===== src/rtl/conv_x_stream_tx.sv =====
// conv_x_stream_tx: buffers X signed samples from a host write port and streams them in
// address order over valid/ready. Defining CONV_X_STREAM_TX_LOOP_EN adds loop_en for back-to-back frames.
module conv_x_stream_tx #(
  parameter int X     = 128,
  parameter int WIDTH = 16
) (
  input  logic                 clk,
  input  logic                 reset,
  input  logic                 wr_en,
  input  logic [$clog2(X)-1:0] wr_addr,
  input  logic [WIDTH-1:0]     wr_data,
  input  logic                 start,
  output logic                 busy,
  output logic                 done,
  output logic [WIDTH-1:0]     x_data,
  output logic                 x_valid,
  input  logic                 x_ready
`ifdef CONV_X_STREAM_TX_LOOP_EN
  ,
  input  logic                 loop_en
`endif
);
  localparam int AW = $clog2(X);
  localparam int CW = $clog2(X + 1);
  localparam logic [AW-1:0] LAST_ADDR = AW'(X - 1);
  localparam logic [CW-1:0] LAST_CNT  = CW'(X - 1);

  typedef enum logic [1:0] {S_IDLE, S_FILL, S_SEND, S_DONE} state_t;

  state_t           state_q, state_d;
  logic [AW-1:0]    rd_addr_q, rd_addr_d;
  logic             rd_done_q, rd_done_d;
  logic [CW-1:0]    send_cnt_q, send_cnt_d;
  logic             done_q, done_d;
  logic             ram_v_q;
  logic [WIDTH-1:0] ram_q;
  logic [WIDTH-1:0] out_q, out_d, skid_q, skid_d;
  logic             out_v_q, out_v_d, skid_v_q, skid_v_d;
  logic [WIDTH-1:0] mem [X];

  logic          loop_w, wr_fire, start_ok, pop, last_pop, restart, room, issue_next, rd_issue;
  logic [AW-1:0] rd_idx;

`ifdef CONV_X_STREAM_TX_LOOP_EN
  assign loop_w = loop_en;
`else
  assign loop_w = 1'b0;
`endif

  assign wr_fire  = (state_q == S_IDLE) && wr_en;
  assign start_ok = (state_q == S_IDLE) && start;
  assign pop      = out_v_q && x_ready;
  assign last_pop = pop && (send_cnt_q == LAST_CNT);
  assign restart  = last_pop && loop_w;

  // A read may issue only if its data is guaranteed a free slot (output or skid) when it lands.
  assign room = ({1'b0, out_v_q} + {1'b0, skid_v_q} + {1'b0, ram_v_q}) <= (2'd1 + {1'b0, pop});
  assign issue_next = ((state_q == S_FILL) || (state_q == S_SEND)) && !rd_done_q && room;
  assign rd_issue   = start_ok || restart || issue_next;
  assign rd_idx     = (start_ok || restart) ? '0 : rd_addr_q;

  assign busy    = (state_q == S_FILL) || (state_q == S_SEND);
  assign done    = done_q;
  assign x_valid = out_v_q;
  assign x_data  = out_q;

  // NOTE: the sample buffer is deliberately left out of reset so it maps onto block RAM
  // and a reset mid-frame keeps the loaded samples.
  always_ff @(posedge clk) begin
    if (wr_fire && (int'(wr_addr) < X)) mem[wr_addr] <= wr_data;
    if (rd_issue) ram_q <= (wr_fire && (wr_addr == rd_idx)) ? wr_data : mem[rd_idx];
  end

  // NOTE: all state uses non-blocking assignments so every register samples pre-edge values.
  always_ff @(posedge clk) begin
    if (reset) begin
      state_q    <= S_IDLE;
      rd_addr_q  <= '0;
      rd_done_q  <= 1'b0;
      send_cnt_q <= '0;
      done_q     <= 1'b0;
      ram_v_q    <= 1'b0;
      out_q      <= '0;
      out_v_q    <= 1'b0;
      skid_q     <= '0;
      skid_v_q   <= 1'b0;
    end else begin
      state_q    <= state_d;
      rd_addr_q  <= rd_addr_d;
      rd_done_q  <= rd_done_d;
      send_cnt_q <= send_cnt_d;
      done_q     <= done_d;
      ram_v_q    <= rd_issue;
      out_q      <= out_d;
      out_v_q    <= out_v_d;
      skid_q     <= skid_d;
      skid_v_q   <= skid_v_d;
    end
  end

  // NOTE: every signal written here gets a default first so no latch is inferred.
  always_comb begin
    state_d    = state_q;
    rd_addr_d  = rd_addr_q;
    rd_done_d  = rd_done_q;
    send_cnt_d = pop ? send_cnt_q + 1'b1 : send_cnt_q;
    done_d     = last_pop;

    if (issue_next) begin
      if (rd_addr_q == LAST_ADDR) rd_done_d = 1'b1;
      else                        rd_addr_d = rd_addr_q + 1'b1;
    end

    unique case (state_q)
      S_IDLE: begin
        if (start) begin
          state_d    = S_FILL;
          rd_addr_d  = AW'(1);
          rd_done_d  = 1'b0;
          send_cnt_d = '0;
        end
      end
      S_FILL: state_d = S_SEND;
      S_SEND: begin
        if (last_pop) begin
          if (loop_w) begin
            state_d    = S_FILL;
            rd_addr_d  = AW'(1);
            rd_done_d  = 1'b0;
            send_cnt_d = '0;
          end else begin
            state_d = S_DONE;
          end
        end
      end
      S_DONE: state_d = S_IDLE;
      default: state_d = S_IDLE;
    endcase
  end

  // Output register refills from skid first, then from the RAM read; the skid absorbs a
  // returning read only while the output register is stalled.
  always_comb begin
    out_d    = out_q;
    out_v_d  = out_v_q;
    skid_d   = skid_q;
    skid_v_d = skid_v_q;
    if (!out_v_q || pop) begin
      if (skid_v_q) begin
        out_d    = skid_q;
        out_v_d  = 1'b1;
        skid_v_d = ram_v_q;
        if (ram_v_q) skid_d = ram_q;
      end else if (ram_v_q) begin
        out_d   = ram_q;
        out_v_d = 1'b1;
      end else begin
        out_v_d = 1'b0;
      end
    end else if (ram_v_q) begin
      skid_d   = ram_q;
      skid_v_d = 1'b1;
    end
  end

endmodule


===== config.mk =====
export PLATFORM = asap7
export DESIGN_NAME = conv_x_stream_tx
export DESIGN_NICKNAME = d
export VERILOG_FILES = /design/src/rtl/conv_x_stream_tx.sv
export SDC_FILE = /design/constraint.sdc
export NUM_CORES = 2
export LEC_CHECK = 0
export BUFFER_PORTS_ARGS = -buffer_cell BUFx2_ASAP7_75t_R
export CORE_ASPECT_RATIO = 0.6
export CORE_MARGIN = 0.5
export CORE_UTILIZATION = 55
export CORNER = BC
export DETAILED_ROUTE_END_ITERATION = 12
export HOLD_SLACK_MARGIN = 6.0
export PLACE_DENSITY = 0.73
export REMOVE_ABC_BUFFERS = 1
export SETUP_SLACK_MARGIN = 5.0
export SYNTH_ARGS = -nofsm -noshare
export SYNTH_HDL_FRONTEND = slang
export SYNTH_SLANG_ARGS = --single-unit

===== constraint.sdc =====
# times in ps, capacitances in fF
create_clock -name clk -period 310 [get_ports clk]
set_input_delay 31 -clock clk [delete_from_list [all_inputs] [get_ports clk]]
set_output_delay 31 -clock clk [all_outputs]
set_load 0.5 [all_outputs]

==> results <==
- The area enclosed by the die boundary is 0.002630 sq mm.
- The number of distinct library cells after synthesis is 45.
- At the end of the flow, the number of nets in the layout was 10170.
- In the routed design, unresolved DRC markers number 0.
- The flip-flop and latch area is 617.6 sq um.
- The number of violations reported at the end of detailed-routing iteration 0 is 3100.
- Once routing completed, OpenROAD measured the worst setup slack at -20.53 ps.
- The class of the tightest hold or removal check is input port to register.
- The total number of placement rows is 144.
- The hold-critical path depth is 5.
- In the post-synthesis netlist, the biggest area contributors are DFFHQNx1_ASAP7_75t_R 44%, AO21x1_ASAP7_75t_R 16%, NOR2x1_ASAP7_75t_R 14%, BUFx2_ASAP7_75t_R 5.0%, AO221x1_ASAP7_75t_R 4.2%.
- The number of cells produced by synthesis is 10340.
- The cell at the root of the clock tree is BUFx16f_ASAP7_75t_R.
- For this design the top-level I/O count stands at 47.
- The library cells used most frequently in the layout, excluding fill and tap cells, are 2505 x AO21x1_ASAP7_75t_R, 2141 x NOR2x1_ASAP7_75t_R, 2117 x DFFHQNx1_ASAP7_75t_R.
- The number of hold violations in the final report came to 0.
- 0 antenna diodes ended up in the layout.
- The number of buffers and inverters on the critical path is 3.
- For hold timing, the worst endpoint is mem[104][5]$_DFFE_PP_.
- The minimum clock period after layout is 330.5 ps.
- The slowest library cell on the worst path is DFFHQNx3_ASAP7_75t_R.
- Across the run, the number of max-cap violations was 0.
- The detail-routed via count per cell is 9.213.
- The data arrival time of the critical path is 404 ps.
- Entering global routing, the biggest net connects 82 pins.
- The CTS buffer count is 94.
- The number of global-route vias before repair is 82470.
- STA classifies the critical path endpoint as a register.
- Traced cell by cell, the critical path runs through AO31x2 > BUFx6f > BUFx12f > BUFx12f > AND2x4 > AO21x1 > AOI221x1 > OR3x1 > AND4x1 > OA211x2 > AO21x1.
- The area of the core is 0.002519 sq mm.
- The startpoint class of the critical path is a register.
- The most common library cell in the layout ignoring fill and taps is AO21x1_ASAP7_75t_R.
- The H-tree depth is 3.
- The main combinational cell family by area after synthesis is compound AO/OA/AOI/OAI gates.
- The die is 39.92 um tall.
- The share of the Yosys chip area taken by registers is 0.4447.
- Of all cell types, the one taking the most synthesized area is DFFHQNx1_ASAP7_75t_R.
- The share of synthesized area in the top cell type comes to 0.4447.
- Across the routed clock network, the largest skew measured is 13.50 ps.
- Dividing total power by cell area gives a power density of 18680 mW/mm^2.
- The critical-path maximum fanout is 8.
- The synthesized design contains 2118 register bits.
- The critical path class is register to register.
- The finished layout holds 10650 standard cells, fillers aside.
- In this run the cell area of the synthesized design comes to 0.001389 sq mm.
- The flow ran to the end, but the final reports show violations.
- Of the total synthesized cell area, the portion taken by full adders, half adders and majority gates is 0.00009449.
- After routing the design area is 0.001465 sq mm.
- The number of input and output port buffers inserted is 46.
- The global-route wire length before repair is 52730 um.
- The flip-flop cell with the highest count after synthesis is DFFHQNx1_ASAP7_75t_R.
- The depth of the worst register-to-register path is 11.
- In this run the mean area of a mapped cell was 0.1343 sq um.
- After global routing the overflow that remains totals 0.
- The cell family contributing the most delay on the critical path is compound AO/OA/AOI/OAI gates.
- The total global-route track usage is 0.1624.
- For the pin with the worst max-slew slack, the measured transition is 309.9 ps.
- Once placement completed, the tool counted placed cells totaling 10320.
- Dividing the detail-routed wire length by the instance count gives 3.502 um.
- The maximum root-to-sink buffer count is 3.
- The final max-slew violation count is 0.
- TritonCTS built the clock tree.
- The filler cell count in the final layout is 11400.
- The total detailed-routing wirelength is 37300 um.
- The starting utilization of the core area is 0.5512.
- In this run the horizontal extent of the chip is 65.87 um.
- Summing internal, switching and leakage power gives 27.37 mW.
- The analysis attributes to cell leakage a power of 969.1 nW.
- Setup violations remaining at the end of the flow were counted as 16.
- In this run the most critical hold path is launched from wr_data[5].
- In this run the tightest slew margin relative to its limit is 0.03146.
- STA puts the critical path data required time at 383 ps.
- The final reports fail on negative setup slack.
- The setup check on the worst reg-to-reg path leaves a slack of -21 ps.
- The layout-stage area growth over the synthesis result is 5.488%.
- The maximum clock rate is 3.025 GHz.
- After synthesis, the share of flip-flops with an asynchronous set or reset is 0.
- The Yosys warning count is 1.
- The fraction of layout cells with a size suffix above 1 is 0.2014.
- The first detailed-routing pass ran for 5 iterations.
- Setup repair after global routing could not meet its margin everywhere.
- The number of vias in the routed layout is 98130.
- The complex-gate fraction of the synthesized area is 0.2917.
- Of the total synthesized cell area, the portion taken by AND, OR, NAND and NOR gates is 0.1996.
- The remaining number of nets flagged by the antenna check after routing is 0.
- The worst-skew pair later-pin latency is 92 ps.
- The endpoint identified for the worst register-to-register timing path is ram_q[3]$_DFFE_PP_.
- In this run the cell area measured after placement is 0.001389 sq mm.
- The worst reg2reg path startpoint is rd_addr_q[0]$_SDFF_PP0_.
- The ratio of final minimum period to clock period is 1.066.
- The combined area of the multi-input logic cells is 685.2 sq um.
- The post-detailed-placement half-perimeter wirelength is 24450 um.
- The clock net sink count is 2118.
- The maximum vdd drop is 13940 uV.
- The maximum single-stage delay on the critical path is 61 ps.
- Before CTS, the worst setup slack after placement is -22.78 ps.
- The clock slew seen by the registers of the worst setup and hold paths is 17 ps.
- The global placement routability congestion is 0.6316.
- Of the total synthesized cell area, the portion taken by XOR and XNOR cells is 0.001396.
- After routing, the total negative slack on setup checks comes to -242.0 ps.
-- kinds of logic (layout without fill, tap and decap cells) --
group,Yosys count,in the layout
AND/OR/NAND/NOR,3129,3129
adder cells (fa/ha/maj),1,1
XOR/XNOR,12,12
flip-flops,2118,2118
buffers and inverters,1185,1058
AO/OA/AOI/OAI,3899,3899
-- Yosys cell counts, types with 2 or more instances --
master	n
AOI221x1_ASAP7_75t_R	79
OR3x1_ASAP7_75t_R	59
AOI211x1_ASAP7_75t_R	46
AO31x2_ASAP7_75t_R	6
INVx2_ASAP7_75t_R	3
OA22x2_ASAP7_75t_R	31
DFFHQNx1_ASAP7_75t_R	2118
BUFx4f_ASAP7_75t_R	12
AO21x2_ASAP7_75t_R	9
BUFx3_ASAP7_75t_R	118
OR4x1_ASAP7_75t_R	20
AO221x1_ASAP7_75t_R	398
AND2x4_ASAP7_75t_R	3
OR5x1_ASAP7_75t_R	2
AOI21x1_ASAP7_75t_R	18
AO22x1_ASAP7_75t_R	141
AND3x1_ASAP7_75t_R	78
NOR2x2_ASAP7_75t_R	32
NAND3x1_ASAP7_75t_R	2
AO21x1_ASAP7_75t_R	2506
OA211x2_ASAP7_75t_R	181
AO32x1_ASAP7_75t_R	95
NAND2x1_ASAP7_75t_R	223
NOR3x1_ASAP7_75t_R	2
OAI21x1_ASAP7_75t_R	51
OR2x2_ASAP7_75t_R	32
XOR2x2_ASAP7_75t_R	3
BUFx2_ASAP7_75t_R	948
AND2x2_ASAP7_75t_R	511
INVx1_ASAP7_75t_R	94
BUFx12f_ASAP7_75t_R	3
BUFx6f_ASAP7_75t_R	7
XNOR2x2_ASAP7_75t_R	8
OAI22x1_ASAP7_75t_R	3
AOI22x1_ASAP7_75t_R	78
OA21x2_ASAP7_75t_R	257
NOR2x1_ASAP7_75t_R	2144
AND4x1_ASAP7_75t_R	16
-- timing repair --
| action | CTS | global route |
|---|---|---|
| hold buffers | 89 | 0 |
| setup buffers | 13 | 40 |
| pin swaps | 26 | 51 |
| setup endpoints to repair | 16 | 18 |
| endpoints found under the hold margin | 747 | 0 |
| gates cloned | 5 | 12 |
| gates resized for setup | 57 | 61 |
-- worst max path at each step --
stage,startpoint,end,cells past startpoint
2_1_floorplan,rd_addr_q[0]$_SDFF_PP0_,ram_q[10]$_DFFE_PP_,8
3_3_place_gp,start,ram_q[0]$_DFFE_PP_,11
5_1_grt,rd_addr_q[0]$_SDFF_PP0_,ram_q[3]$_DFFE_PP_,11
6_report,rd_addr_q[0]$_SDFF_PP0_,ram_q[3]$_DFFE_PP_,11
3_5_place_dp,start,ram_q[0]$_DFFE_PP_,11
4_1_cts,rd_addr_q[0]$_SDFF_PP0_,ram_q[3]$_DFFE_PP_,11
-- worst register-to-register path: cells and delay by family (launching register included) --
family                 cells  stage delay, ps
AO/OA/AOI/OAI              5              95
buffers and inverters      3              89
flip-flops                 1              61
AND/OR/NAND/NOR            3              71
-- power breakdown --
group          internal (mW)  switching, mW
Combinational           2.76           2.36
Clock                   5.19           3.69
Sequential              12.4          0.952
-- metal layers --
layer	wire [um]	GRT usage	vias up	share of wire
M1	-	-	35260	-
M2	13560	0.4141	53730	0.36
M3	15960	0.2886	8624	0.43
M4	7261	0.08497	486	0.19
M5	476	0.01374	21	0.013
M6	38	0.0008320	0	0.0010
M7	0	0	-	0
-- state kept, by name (all words and copies together) (netlist names) --
| signal | flops |
|---|---|
| skid_q | 16 |
| skid_v_q | 1 |
| ram_v_q | 1 |
| rd_done_q | 1 |
| ram_q | 16 |
| x_data | 16 |
| rd_addr_q | 7 |
| send_cnt_q | 8 |
| x_valid | 1 |
| state_q | 2 |
| done | 1 |
| mem | 2048 |
-- metrics by stage --
stage,hold slack [ps],util
global route,16.56,0.5815
global placement,44.80,0.5515
floorplan,25.73,-
CTS,6.225,0.5780
detailed placement,45.19,0.5515
finish,24.23,0.5815
-- cell type report --
class | count | area share
multi-input combinational | 7041 | 0.4677
inverter | 97 | 0.003145
timing repair buffer | 788 | 0.06093
sequential | 2118 | 0.4216
clock buffer | 146 | 0.03626
tap | 434 | 0.008638
clock inverter | 27 | 0.001752
No activity file was read; power rests on OpenSTA's default activity.
